**src/rtl/program_loader_pkg.sv**
```systemverilog
// Shared types and default sizing for the program loader and its staging buffer.
package program_loader_pkg;

  localparam int DEPTH_DEF   = 16;
  localparam int DATA_W_DEF  = 8;
  localparam int TIMEOUT_DEF = 16;
  localparam int ADDR_W      = $clog2(DEPTH_DEF);

  typedef enum logic [2:0] {
    ST_IDLE,
    ST_FILL,
    ST_STREAM,
    ST_DONE,
    ST_ERR
  } state_e;

  // States from which a host start request launches a new image load.
  function automatic logic accepts_start(state_e s);
    return (s == ST_IDLE) || (s == ST_DONE) || (s == ST_ERR);
  endfunction

endpackage

```
**src/rtl/program_loader_buffer.sv**
```systemverilog
// Staging register file: synchronous write, asynchronous read, contents never reset.
module prog_buffer
  import program_loader_pkg::*;
#(
  parameter int DEPTH   = DEPTH_DEF,
  parameter int DATA_W  = DATA_W_DEF,
  parameter int PTR_W   = ADDR_W
) (
  input  logic              clk,
  input  logic              we,
  input  logic [PTR_W-1:0]  waddr,
  input  logic [DATA_W-1:0] wdata,
  input  logic [PTR_W-1:0]  raddr,
  output logic [DATA_W-1:0] rdata
);

  logic [DATA_W-1:0] mem_q [DEPTH];

  always_ff @(posedge clk) begin
    if (we) begin
      mem_q[waddr] <= wdata;
    end
  end

  assign rdata = mem_q[raddr];

endmodule

```
**src/rtl/program_loader.sv**
```systemverilog
// Collects a host program image, then streams it to the control block while
// sequencing the CPU reset and programming-mode flags.
module program_loader
  import program_loader_pkg::*;
#(
  parameter int DEPTH   = DEPTH_DEF,
  parameter int DATA_W  = DATA_W_DEF,
  parameter int TIMEOUT = TIMEOUT_DEF
) (
  input  logic                   clk,
  input  logic                   resetn,
  input  logic                   start,
  input  logic [DATA_W-1:0]      ui_in,
  input  logic                   in_valid,
  output logic                   in_ready,
  input  logic                   read_ui_in,
  input  logic                   done_load,
  output logic                   programming,
  output logic [DATA_W-1:0]      bus_out,
  output logic                   bus_en,
  output logic                   cpu_resetn,
  output logic [$clog2(DEPTH):0] count,
  output logic                   done,
  output logic                   err
);

  localparam int PTR_W = $clog2(DEPTH);
  localparam int CNT_W = PTR_W + 1;
  localparam int TO_W  = $clog2(TIMEOUT + 1);

  localparam logic [PTR_W-1:0] LAST_PTR = PTR_W'(DEPTH - 1);
  localparam logic [PTR_W-1:0] PTR_ONE  = PTR_W'(1);
  localparam logic [CNT_W-1:0] CNT_ONE  = CNT_W'(1);
  localparam logic [TO_W-1:0]  LAST_TO  = TO_W'(TIMEOUT - 1);
  localparam logic [TO_W-1:0]  TO_ONE   = TO_W'(1);

  state_e             state_q;
  logic [PTR_W-1:0]   wr_ptr_q;
  logic [PTR_W-1:0]   rd_ptr_q;
  logic [CNT_W-1:0]   count_q;
  logic [TO_W-1:0]    idle_q;
  logic               in_ready_q;
  logic               prog_q;
  logic               done_q;
  logic               err_q;
  logic               hold_q;

  logic               wr_en;
  logic [DATA_W-1:0]  rd_data;

  // in_ready_q is only ever set in FILL, so it doubles as the FILL qualifier.
  assign wr_en = in_ready_q & in_valid;

  prog_buffer #(
    .DEPTH  (DEPTH),
    .DATA_W (DATA_W),
    .PTR_W  (PTR_W)
  ) u_buf (
    .clk   (clk),
    .we    (wr_en),
    .waddr (wr_ptr_q),
    .wdata (ui_in),
    .raddr (rd_ptr_q),
    .rdata (rd_data)
  );

  always_ff @(posedge clk) begin
    if (!resetn) begin
      state_q    <= ST_IDLE;
      wr_ptr_q   <= '0;
      rd_ptr_q   <= '0;
      count_q    <= '0;
      idle_q     <= '0;
      in_ready_q <= 1'b0;
      prog_q     <= 1'b0;
      done_q     <= 1'b0;
      err_q      <= 1'b0;
      hold_q     <= 1'b0;
    end else begin
      case (state_q)
        ST_IDLE, ST_DONE, ST_ERR: begin
          if (start && accepts_start(state_q)) begin
            state_q    <= ST_FILL;
            wr_ptr_q   <= '0;
            rd_ptr_q   <= '0;
            count_q    <= '0;
            idle_q     <= '0;
            in_ready_q <= 1'b1;
            prog_q     <= 1'b0;
            done_q     <= 1'b0;
            err_q      <= 1'b0;
            hold_q     <= 1'b1;
          end
        end

        ST_FILL: begin
          if (in_valid) begin
            wr_ptr_q <= wr_ptr_q + PTR_ONE;
            if (wr_ptr_q == LAST_PTR) begin
              // CPU leaves reset in the same cycle it enters programming mode.
              state_q    <= ST_STREAM;
              count_q    <= '0;
              rd_ptr_q   <= '0;
              idle_q     <= '0;
              in_ready_q <= 1'b0;
              hold_q     <= 1'b0;
              prog_q     <= 1'b1;
            end else begin
              count_q <= count_q + CNT_ONE;
            end
          end
        end

        ST_STREAM: begin
          if (done_load) begin
            rd_ptr_q <= rd_ptr_q + PTR_ONE;
            count_q  <= count_q + CNT_ONE;
            idle_q   <= '0;
            if (rd_ptr_q == LAST_PTR) begin
              state_q <= ST_DONE;
              prog_q  <= 1'b0;
              done_q  <= 1'b1;
            end
          end else if (idle_q == LAST_TO) begin
            // TIMEOUT consecutive cycles without a commit: abandon the image.
            state_q <= ST_ERR;
            prog_q  <= 1'b0;
            err_q   <= 1'b1;
            hold_q  <= 1'b1;
          end else begin
            idle_q <= idle_q + TO_ONE;
          end
        end

        default: begin
          state_q    <= ST_IDLE;
          in_ready_q <= 1'b0;
          prog_q     <= 1'b0;
          done_q     <= 1'b0;
          err_q      <= 1'b0;
          hold_q     <= 1'b0;
        end
      endcase
    end
  end

  assign in_ready    = in_ready_q;
  assign programming = prog_q;
  assign done        = done_q;
  assign err         = err_q;
  assign count       = count_q;
  assign bus_out     = rd_data;
  assign bus_en      = read_ui_in & prog_q;
  assign cpu_resetn  = resetn & ~hold_q;

endmodule

```
**config.mk**
```make
export PLATFORM = ihp-sg13g2
export DESIGN_NAME = program_loader
export DESIGN_NICKNAME = d
export VERILOG_FILES = /design/src/rtl/program_loader_pkg.sv /design/src/rtl/program_loader_buffer.sv /design/src/rtl/program_loader.sv
export SDC_FILE = /design/constraint.sdc
export NUM_CORES = 1
export LEC_CHECK = 0
export BUFFER_PORTS_ARGS = -buffer_cell sg13g2_buf_2
export CAP_MARGIN = 20
export CORE_MARGIN = 20
export CORE_UTILIZATION = 50
export CTS_BUF_LIST = sg13g2_buf_2
export DETAILED_ROUTE_END_ITERATION = 8
export PLACE_DENSITY_LB_ADDON = 0.1
export SETUP_SLACK_MARGIN = 0.1
export SKIP_LAST_GASP = 1
export SYNTH_ARGS = -nofsm -noshare
export SYNTH_HDL_FRONTEND = slang
export SYNTH_SLANG_ARGS = --single-unit
```
**constraint.sdc**
```tcl
create_clock -name clk -period 1.4 [get_ports clk]
set_input_delay 0.14 -clock clk [delete_from_list [all_inputs] [get_ports clk]]
set_output_delay 0.14 -clock clk [all_outputs]
set_load 0.02 [all_outputs]
```
======== After elaboration in Yosys (flattened, before gate mapping) ========
Memory sizes are Yosys's and may differ from the RTL's. A register that Yosys moved wholly into a read port is not among the register bits.
Cells that the tools add are included.
word-level totals
  input bits .............................. 14
  word-level logic and storage cells ...... 100
  memories ................................ 1
  flip-flop bits (word level) ............. 26
  output and inout port bits .............. 19
  memory bits (writable) .................. 128
memory list
  name         depth  width  read ports  clocked after memory_dff  wr ports  RTL line                     source
  u_buf.mem_q  16     8      1           1                         1         program_loader_buffer.sv:17  logic [DATA_W-1:0] mem_q [DEPTH];
operators by class
  add/subtract/negate cells ............... 4
  eq/ne operators ......................... 17
  mux-type cells .......................... 46
  reduce and logical (&&, ||, !) cells .... 16
  bitwise logic cells ..................... 6
operators by type and width
  cell                                                              number
  5-bit two-way mux                                                 8
  5-bit one-hot mux with 3 select lines                             2
  4-bit two-way mux                                                 7
  5-bit AND reduction                                               4
  3-bit two-way mux                                                 6
  4-bit AND reduction                                               4
  1-bit two-way mux                                                 15
  1-bit one-hot mux with 3 select lines                             5
  2-bit inequality test (second input constant)                     7
  4-bit one-hot mux with 3 select lines                             1
  5-bit by 1-bit adder with 5-bit output (second input constant)    2
  3-bit inequality test (second input constant)                     3
  3-bit one-hot mux with 3 select lines                             1
  4-bit by 1-bit adder with 4-bit output (second input constant)    2
  4-bit == test (second input constant)                             2
  4-bit one-hot mux with 2 select lines                             1
  3-bit by 2-bit == test with 1-bit output (second input constant)  2
  5-bit by 4-bit == test with 1-bit output (second input constant)  1
  1-bit AND                                                         3
  3-bit by 1-bit == test with 1-bit output (second input constant)  1
  3-bit == test (second input constant)                             1
  3-bit zero test                                                   1
  1-bit inverter                                                    3
  3-bit AND reduction                                               1
  5 further kinds                                                   6

======== Logic depth before layout (Yosys ltp) ========
Gate-level depths: netlist of run 1.
  depth after elaboration ................. 8
  gate-level depth with buffers ........... 7
  mapped depth without buffers ............ 5

======== Cells and area by module ========
Synthesis of run 1 repeated with hierarchy kept, for this count alone.
second synthesis, totals
  cells, all modules ...................... 578
  area total of the unflattened synthesis .. 13748.7 um^2
by module, submodules not included
  module          cells an instance  instances  seq. area each (um^2)  area an instance (um^2)
  prog_buffer     386                1          6270.6                 10922.1
  program_loader  192                1          1273.7                 2826.6

======== Worst setup path before layout of run 1 ========
No wires, ideal clock.
  kind .................................... register to output
  start ................................... register with a tool-made name
  end ..................................... output bus_out[5]
  stages on the path, launching flop included .. 5
  buffers on the path ..................... 2
  arrival ................................. 1.060 ns
  required time ........................... 1.260 ns
  slack ................................... 0.200 ns
  cell sequence ........................... dfrbpq_1 > buf_1 > buf_1 > mux4_1 > mux4_1
RTL lines
  what       RTL line              source
  to (decl)  program_loader.sv:19  output logic [DATA_W-1:0] bus_out,

==> impl_metrics.py, run 1 <==
metrics = {
    "grt": {
        "grt_pass1_vias": 5263,
        "use_metal4_pct": 0.233,
        "grt_use_total_pct": 7.84,
        "top_usage_layer": "Metal2",
        "grt_pass1_wl_um": 37200,
        "grt_start_max_net_pins": 17,
        "use_metal2_pct": 20.2,
        "antenna_found_initial": 0,
        "grt_overflow_total": 0,
        "metal3_usage_pct": 11.9,
    },
    "power": {
        "totalPowerFinal_mw": 10.5,
        "power_density_nw_per_um2": 645,
        "leakage_nw": 749,
        "ir_drop_mv": 8.01,
    },
    "floorplan": {
        "io-pin-count": 33,
        "core_um2": 26900,
        "die_x_um": 206,
        "num_tap_cells": 0,
        "initial_core_util_pct": 51.1,
        "die_h_um": 206,
        "die_area_um2": 42400,
        "rows": 43,
    },
    "detailed_routing": {
        "drt-initial-drc-count": 249,
        "antenna_left": 0,
        "first_pass_iters": 4,
        "wl_um": 24400,
        "vias": 4967,
        "drc": 0,
        "wire_per_inst_um": 29.2,
        "vias_per_cell": 5.93,
    },
    "synthesis": {
        "syn_area_um2": 13800,
        "synth_cells": 565,
        "synth_area_leader_cell": "dfrbpq_1",
        "ys.flop_type": "dfrbpq_1",
        "synth.avg_cell_area_um2": 24.4,
        "yosys-top-cells-area": "dfrbpq_1 (56%), mux2_1 (17%), mux4_1 (11%), nor2_1 (1.9%), buf_1 (1.8%)",
        "ys_top_cells_by_count": "dfrbpq_1 (158), mux2_1 (130), mux4_1 (40)",
        "yosys.area.top_type_share_pct": 56.2,
        "yosysSeqAreaShare_pct": 56.2,
        "ys_ff_latch": 158,
        "yosys.cell_types.count": 34,
        "yosysWarningCount": 1,
        "yosys.cell_count.top_type": "dfrbpq_1",
    },
    "outcome": {
        "run_status": "complete, but fails checks",
        "violations": "fanout limit, setup timing",
    },
    "critical_path": {
        "cp.arrival_ns": 1.43,
        "start_kind": "flip-flop",
        "cp_data_required_time_ns": 1.26,
        "crit_path_top_delay_cell": "mux4_1",
        "max_stage_delay_ns": 0.24,
        "crit_fanout": 4,
        "end_kind": "primary output",
        "crit_chain": "buf_8 -> buf_8 -> mux4_1 -> mux4_1 -> buf_2",
        "crit_type": "flip-flop to primary output",
    },
    "final_layout": {
        "antenna_cells": 0,
        "fillers": 1347,
        "syn_to_final_growth_pct": 18.2,
        "final_layout_size_suffix_gt1_share_pct": 15.7,
        "instances_no_fill": 837,
        "fin_nets": 851,
        "final_util_pct": 60.4,
    },
    "sta": {
        "fmax_mhz": 635,
        "fin_skew_ns": 0.0309,
        "hold_viol": 0,
        "finalCritPeriodShare_pct": 112,
        "drv_slew": 0,
        "period_minus_slack_ns": 1.57,
        "tightest_slew_ns": 0.371,
        "worst_slack_ns": -0.174,
        "grt_setup_unrepaired": "yes",
        "drv_fanout": 1,
        "setup_viol_count_final": 8,
        "relSlewSlack_pct": 85.2,
    },
    "placement": {
        "hpwl_um": 17700,
        "portBuffers": 32,
        "gp_congestion": 0.488,
        "dp_cells": 765,
    },
    "clock_network": {
        "max-clock-path-buffers": 3,
        "tritoncts.num_buffers": 49,
        "cts_max_level": 5,
        "cts_tree": "built",
        "clk-insertion-delay-late_ns": 0.46,
        "clockRootBuffer": "buf_2",
        "cts_sinks": 158,
        "clk_pin_slew_ns": 0.07,
    },
    "run": {
        "max_cap_violations": 0,
    },
    "worst_hold_path": {
        "hold_path_class": "input pin to flip-flop",
    },
}
-- metal layers --
metal	vias to the layer above	wire [um]
Metal4	0	398
Metal5	-	0
Metal3	76	10200
Metal2	2319	13800
Metal1	2572	-
-- per-stage QoR --
stage / hold slack, ns / setup slack (ns) / TNS, ns / cell area [um^2]
4_1_cts: 0.0171 / -0.195 / -1.38 / 16100
5_1_grt: 0.00502 / -0.288 / -2.13 / 16300
2_1_floorplan: 0.262 / 0.200 / 0 / 14900
6_report: 0.0354 / -0.174 / -1.17 / 16300
3_3_place_gp: 0.275 / 0.182 / 0 / 15300
3_5_place_dp: 0.279 / 0.150 / 0 / 15300
-- path summary, 6_finish.rpt --
check | end | slack (ns) | startpoint | cells past startpoint
setup / recovery | bus_out[2] | -0.17 | flip-flop | 5
setup reg to reg | hold_q | 0.15 | state_q[1] | 7
hold / removal | u_buf.mem_q[6][5] | 0.04 | ui_in[5] | 3
hold reg to reg | hold_q | 0.29 | hold_q | 2
-- registers in the layout (all words and copies together), names as in the netlist, named ones only --
name / count
u_buf.mem_q: 128
count: 5
idle_q: 5
rd_ptr_q: 4
wr_ptr_q: 4
state_q: 3
done: 1
err: 1
hold_q: 1
in_ready: 1
programming: 1
-- final cells by class --
class                   instances  area, um^2  area share (%)
clock inverters                 2        10.9          0.0669
inverters                      13        72.6           0.446
tie cells                     158        1150            7.05
flip-flops and latches        158        7750            47.7
multi-input cells             335        5420            33.3
repair buffers                122        1410            8.68
clock buffers                  49         445            2.73
-- kinds of logic after synthesis --
logic type	Yosys count	share of synthesized area, %
multiplexers	171	28.4
flip-flops	158	56.2
other	1	0.0527
buffers and inverters	71	4.39
XOR/XNOR	1	0.105
AND/OR/NAND/NOR	118	7.49
AO/OA/AOI/OAI	45	3.37
-- placed cells by master, fill, tap and decap left out, drive strengths merged, types with 4 or more instances in the layout --
cell,instances
buf,161
a22oi,7
nand2b,12
mux4,40
nand4,4
dlygate4sd3,10
a221oi,4
mux2,131
a21o,6
nor2b,4
a21oi,18
nand3,12
o21ai,10
nand2,21
nand3b,5
dfrbpq,158
nor3,7
inv,15
and2,8
tiehi,158
nor2,36
-- critical path, delay by kind of cell (launching register included) --
kind / cells / cell delay [ns]
multiplexers: 2 / 0.45
buffers and inverters: 3 / 0.31
flip-flops: 1 / 0.23
-- power by group --
part | total, mW | internal, mW | switching (mW)
logic | 1.99 | 1.03 | 0.966
clock network | 1.77 | 0.695 | 1.07
registers | 6.72 | 6.56 | 0.160
-- repair_timing --
item | 4_1_cts | 5_1_grt
gates resized for setup | 21 | 16
hold buffers | 9 | 1
setup endpoints to repair | 8 | 40
setup buffers | 6 | 5
endpoints found under the hold margin | 29 | 1
pin swaps | 0 | 3
Power figures use the tool's default switching activity.
==> inputs of run 2 (changes only) <==
--- a/config.mk
+++ b/config.mk
@@ -7,12 +7,13 @@
 export LEC_CHECK = 0
 export BUFFER_PORTS_ARGS = -buffer_cell sg13g2_buf_2
 export CAP_MARGIN = 20
+export CORE_ASPECT_RATIO = 2
 export CORE_MARGIN = 20
 export CORE_UTILIZATION = 50
 export CTS_BUF_LIST = sg13g2_buf_2
 export DETAILED_ROUTE_END_ITERATION = 8
 export PLACE_DENSITY_LB_ADDON = 0.1
-export SETUP_SLACK_MARGIN = 0.1
+export SETUP_SLACK_MARGIN = 0.4
 export SKIP_LAST_GASP = 1
 export SYNTH_ARGS = -nofsm -noshare
 export SYNTH_HDL_FRONTEND = slang
==> impl_metrics.py, run 2 (synthesized netlist as in run 1, its figures left out) <==
metrics = {
    "floorplan": {
        "io-pin-count": 33,
        "num_tap_cells": 0,
        "rows": 61,
        "die_h_um": 275,
        "die_x_um": 157,
        "core_um2": 27000,
        "initial_core_util_pct": 51.0,
        "die_area_um2": 43200,
    },
    "final_layout": {
        "final_util_pct": 63.2,
        "final_area_um2": 17100,
        "instances_no_fill": 886,
        "final_common_cell": "tiehi",
        "fin_nets": 897,
        "antenna_cells": 0,
        "syn_to_final_growth_pct": 23.9,
        "top_register": "u_buf.mem_q",
        "fillers": 1291,
        "final_layout_size_suffix_gt1_share_pct": 23.3,
        "largest_reg_flops": 128,
        "layout_common_cells": "tiehi (158), dfrbpq_1 (142), mux2_1 (130), buf_2 (100), buf_1 (71)",
    },
    "worst_hold_path": {
        "worst_hold_startpoint": "resetn",
        "hold_path_class": "input pin to flip-flop",
        "min_path_cells": 3,
    },
    "sta": {
        "hold_viol": 0,
        "fin_skew_ns": 0.0163,
        "setup_viol_count_final": 8,
        "tightest_slew_ns": 0.367,
        "period_minus_slack_ns": 1.56,
        "drv_fanout": 1,
        "drv_slew": 0,
        "grt_setup_unrepaired": "yes",
        "worst_slack_ns": -0.163,
        "finalCritPeriodShare_pct": 112,
        "fmax_mhz": 640,
        "relSlewSlack_pct": 85.4,
    },
    "detailed_routing": {
        "antenna_left": 0,
        "wl_metal4_um": 797,
        "wl_metal3_um": 9320,
        "wire_per_inst_um": 29.0,
        "drc": 0,
        "wl_um": 25700,
        "vias_per_cell": 5.91,
        "first_pass_iters": 4,
        "vias": 5240,
        "drt-metal2-wl_um": 15500,
        "top_layer_used": "Metal4",
        "drt-initial-drc-count": 259,
    },
    "grt": {
        "grt_start_max_net_pins": 17,
        "grt_overflow_total": 0,
        "grt_use_total_pct": 7.96,
        "antenna_found_initial": 0,
        "grt_pass1_wl_um": 38500,
        "grt_pass1_vias": 5332,
    },
    "outcome": {
        "run_status": "complete, but fails checks",
        "violations": "fanout limit, setup timing",
    },
    "clock_network": {
        "cts_max_level": 5,
        "cts_sinks": 158,
        "clockRootBuffer": "buf_2",
        "max-clock-path-buffers": 3,
        "clk_pin_slew_ns": 0.07,
        "clk-insertion-delay-late_ns": 0.42,
        "tritoncts.num_buffers": 49,
        "cts_tree": "built",
    },
    "placement": {
        "hpwl_um": 18200,
        "gp_congestion": 0.497,
        "portBuffers": 32,
        "pre_cts_slack_ns": 0.0574,
        "placed_area_um2": 15200,
        "dp_cells": 757,
    },
    "critical_path": {
        "regToRegStartpoint": "state_q[0]",
        "cp_data_required_time_ns": 1.26,
        "crit_fanout": 8,
        "start_kind": "flip-flop",
        "end_kind": "primary output",
        "worstRegToRegCells": 8,
        "crit_type": "flip-flop to primary output",
        "cp.arrival_ns": 1.42,
    },
    "run": {
        "max_cap_violations": 0,
    },
    "power": {
        "power_density_nw_per_um2": 637,
        "leakage_nw": 726,
        "ir_drop_mv": 6.36,
    },
}
-- run 2: cell types whose count changed in the layout (fill, tap and decap cells not counted), sizes merged --
cell / previous run / this run
dlygate4sd3: 10 / 12
buf: 161 / 208
-- run 2: worst max-delay path, stage by stage (launching register included) --
cell and delay (ns):
dfrbpq_2 0.29, buf_2 0.12, buf_8 0.07, mux4_1 0.21, mux4_1 0.20, buf_2 0.11
-- run 2: what timing repair did --
| action | CTS | global route |
|---|---|---|
| setup endpoints to repair | 165 | 167 |
| hold buffers | 11 | 1 |
| endpoints found under the hold margin | 28 | 1 |
| setup buffers | 36 | 27 |
| gates resized for setup | 74 | 56 |
| pin swaps | 17 | 41 |
-- run 2: final timing paths --
kind                               endpoint  slack, ns
worst max-delay path             bus_out[6]      -0.16
worst min-delay path            wr_ptr_q[1]       0.04
worst max register to register    flip-flop       0.17
worst min register to register    idle_q[4]       0.31
-- run 2: per-layer routing --
| metal | vias up | GRT usage [%] |
|---|---|---|
| Metal5 | - | 0 |
| Metal2 | 2443 | 22.1 |
| Metal1 | 2665 | - |
| Metal3 | 132 | 10.6 |
| Metal4 | 0 | 0.287 |
-- run 2: where the power goes --
group / total, mW / internal [mW] / switching, mW
Sequential: 6.72 / 6.57 / 0.157
Clock: 1.79 / 0.735 / 1.06
Combinational: 2.34 / 1.26 / 1.08
Total: 10.9 / 8.56 / 2.30
-- run 2: layout make-up --
cell class | instances | area [um^2] | area share, %
flip-flops and latches | 158 | 7770 | 45.6
multi-input cells | 335 | 5620 | 32.9
repair buffers | 168 | 1970 | 11.5
tie cells | 158 | 1150 | 6.72
clock buffers | 52 | 472 | 2.77
inverters | 13 | 74.4 | 0.436
clock inverters | 2 | 10.9 | 0.0638
-- run 2: through the flow --
stage | setup TNS (ns) | hold WS, ns | total power, mW
floorplan | 0 | 0.262 | 8.19
global placement | 0 | 0.279 | 8.58
detailed placement | 0 | 0.281 | 8.63
CTS | -1.58 | 0.0146 | 10.6
global route | -2.19 | 0.0146 | 11.3
finish | -1.20 | 0.0357 | 10.9
==> inputs of run 3 (changes only) <==
--- a/config.mk
+++ b/config.mk
@@ -13,7 +13,7 @@
 export CTS_BUF_LIST = sg13g2_buf_2
 export DETAILED_ROUTE_END_ITERATION = 8
 export PLACE_DENSITY_LB_ADDON = 0.1
-export SETUP_SLACK_MARGIN = 0.4
+export SETUP_SLACK_MARGIN = 0.15
 export SKIP_LAST_GASP = 1
 export SYNTH_ARGS = -nofsm -noshare
 export SYNTH_HDL_FRONTEND = slang
==> impl_metrics.py, run 3 (synthesized netlist as in run 1, its figures left out) <==
metrics = {
    "outcome": {
        "run_status": "complete, but fails checks",
        "violations": "fanout limit, setup timing",
    },
    "floorplan": {
        "die_h_um": 275,
        "die_x_um": 157,
        "rows": 61,
        "die_area_um2": 43200,
        "num_tap_cells": 0,
        "io-pin-count": 33,
        "core_um2": 27000,
        "initial_core_util_pct": 51.0,
    },
    "final_layout": {
        "instances_no_fill": 840,
        "fin_nets": 854,
        "syn_to_final_growth_pct": 17.9,
        "final_layout_size_suffix_gt1_share_pct": 16.9,
        "fillers": 1362,
        "final_common_cell": "tiehi",
        "final_util_pct": 60.1,
        "antenna_cells": 0,
        "top_register": "u_buf.mem_q",
        "layout_common_cells": "tiehi (158), dfrbpq_1 (153), mux2_1 (130), buf_2 (100), buf_1 (43)",
        "largest_reg_flops": 128,
    },
    "placement": {
        "gp_congestion": 0.510,
        "dp_cells": 762,
        "portBuffers": 32,
        "hpwl_um": 18000,
    },
    "detailed_routing": {
        "vias_per_cell": 5.98,
        "wire_per_inst_um": 29.3,
        "wl_um": 24600,
        "drc": 0,
        "vias": 5025,
        "antenna_left": 0,
        "first_pass_iters": 4,
        "drt-initial-drc-count": 219,
    },
    "power": {
        "leakage_nw": 755,
        "ir_drop_mv": 8.95,
        "power_density_nw_per_um2": 644,
        "totalPowerFinal_mw": 10.5,
    },
    "clock_network": {
        "clockRootBuffer": "buf_2",
        "cts_tree": "built",
        "clk-insertion-delay-late_ns": 0.44,
        "max-clock-path-buffers": 3,
        "tritoncts.num_buffers": 49,
        "cts_sinks": 158,
        "cts_max_level": 5,
        "clk_pin_slew_ns": 0.06,
    },
    "grt": {
        "grt_pass1_vias": 5206,
        "grt_overflow_total": 0,
        "antenna_found_initial": 0,
        "grt_pass1_wl_um": 37700,
        "grt_use_total_pct": 7.82,
        "grt_start_max_net_pins": 17,
    },
    "critical_path": {
        "crit_fanout": 7,
        "cp_data_required_time_ns": 1.26,
        "cp.arrival_ns": 1.39,
        "regToRegStartpoint": "state_q[0]",
        "crit_type": "flip-flop to primary output",
        "start_kind": "flip-flop",
        "end_kind": "primary output",
    },
    "sta": {
        "hold_viol": 0,
        "relSlewSlack_pct": 85.7,
        "drv_fanout": 1,
        "grt_setup_unrepaired": "yes",
        "setup_viol_count_final": 8,
        "tightest_slew_ns": 0.357,
        "fin_skew_ns": 0.0210,
        "fmax_mhz": 653,
        "finalCritPeriodShare_pct": 109,
        "period_minus_slack_ns": 1.53,
        "drv_slew": 0,
        "fin_setup_tns_ns": -0.938,
        "worst_slack_ns": -0.130,
    },
    "worst_hold_path": {
        "hold_path_class": "input pin to flip-flop",
        "worst_hold_startpoint": "done_load",
    },
    "run": {
        "max_cap_violations": 0,
    },
}
==> run 3: through the flow <==
| step | worst slack (ns) | hold slack, ns | instance area [um^2] |
|---|---|---|---|
| 6_report | -0.130 | 0.0529 | 16200 |
| 2_1_floorplan | 0.200 | 0.262 | 14900 |
| 3_3_place_gp | 0.143 | 0.279 | 15300 |
| 4_1_cts | -0.170 | 0.0125 | 16000 |
| 5_1_grt | -0.273 | 0.00525 | 16200 |
| 3_5_place_dp | 0.0897 | 0.276 | 15300 |
==> run 3: layer usage <==
metal | share of wire, % | vias up | GRT usage, % | wire length [um]
Metal5 | 0.0041 | - | 0 | 1
Metal4 | 3.3 | 2 | 0.420 | 800
Metal3 | 38 | 104 | 10.6 | 9270
Metal2 | 59 | 2334 | 21.4 | 14500
Metal1 | - | 2585 | - | -
==> run 3: critical path, stage by stage (launching register included) <==
cell and delay [ns]:
dfrbpq_2 0.28, buf_8 0.14, mux4_1 0.24, mux4_1 0.20, buf_2 0.11
==> run 3: cell type report <==
type                    count  area (um^2)  share of cell area (%)
repair buffers            125         1340                    8.23
tie cells                 158         1150                    7.07
clock inverters             2         10.9                  0.0671
clock buffers              49          445                    2.74
inverters                  13         72.6                   0.447
multi-input cells         335         5470                    33.7
flip-flops and latches    158         7750                    47.8
==> run 3: power breakdown <==
group	total [mW]	internal [mW]	switching, mW
registers	6.72	6.56	0.167
logic	1.95	0.989	0.963
clock network	1.78	0.695	1.08
==> run 3: path summary, 6_finish.rpt <==
| kind | end | slack [ns] | cells after the start |
|---|---|---|---|
| setup / recovery | bus_out[6] | -0.13 | 4 |
| hold / removal | flip-flop | 0.05 | 4 |
| setup reg to reg | count[2] | 0.16 | 6 |
| hold reg to reg | hold_q | 0.29 | 2 |
==> run 3: repair_timing <==
| item | CTS | global route |
|---|---|---|
| hold endpoints to repair | 27 | 6 |
| endpoints found under the setup margin | 34 | 158 |
| setup buffers | 4 | 12 |
| hold buffers | 9 | 2 |
| pin swaps | 1 | 14 |
| gates resized for setup | 16 | 34 |
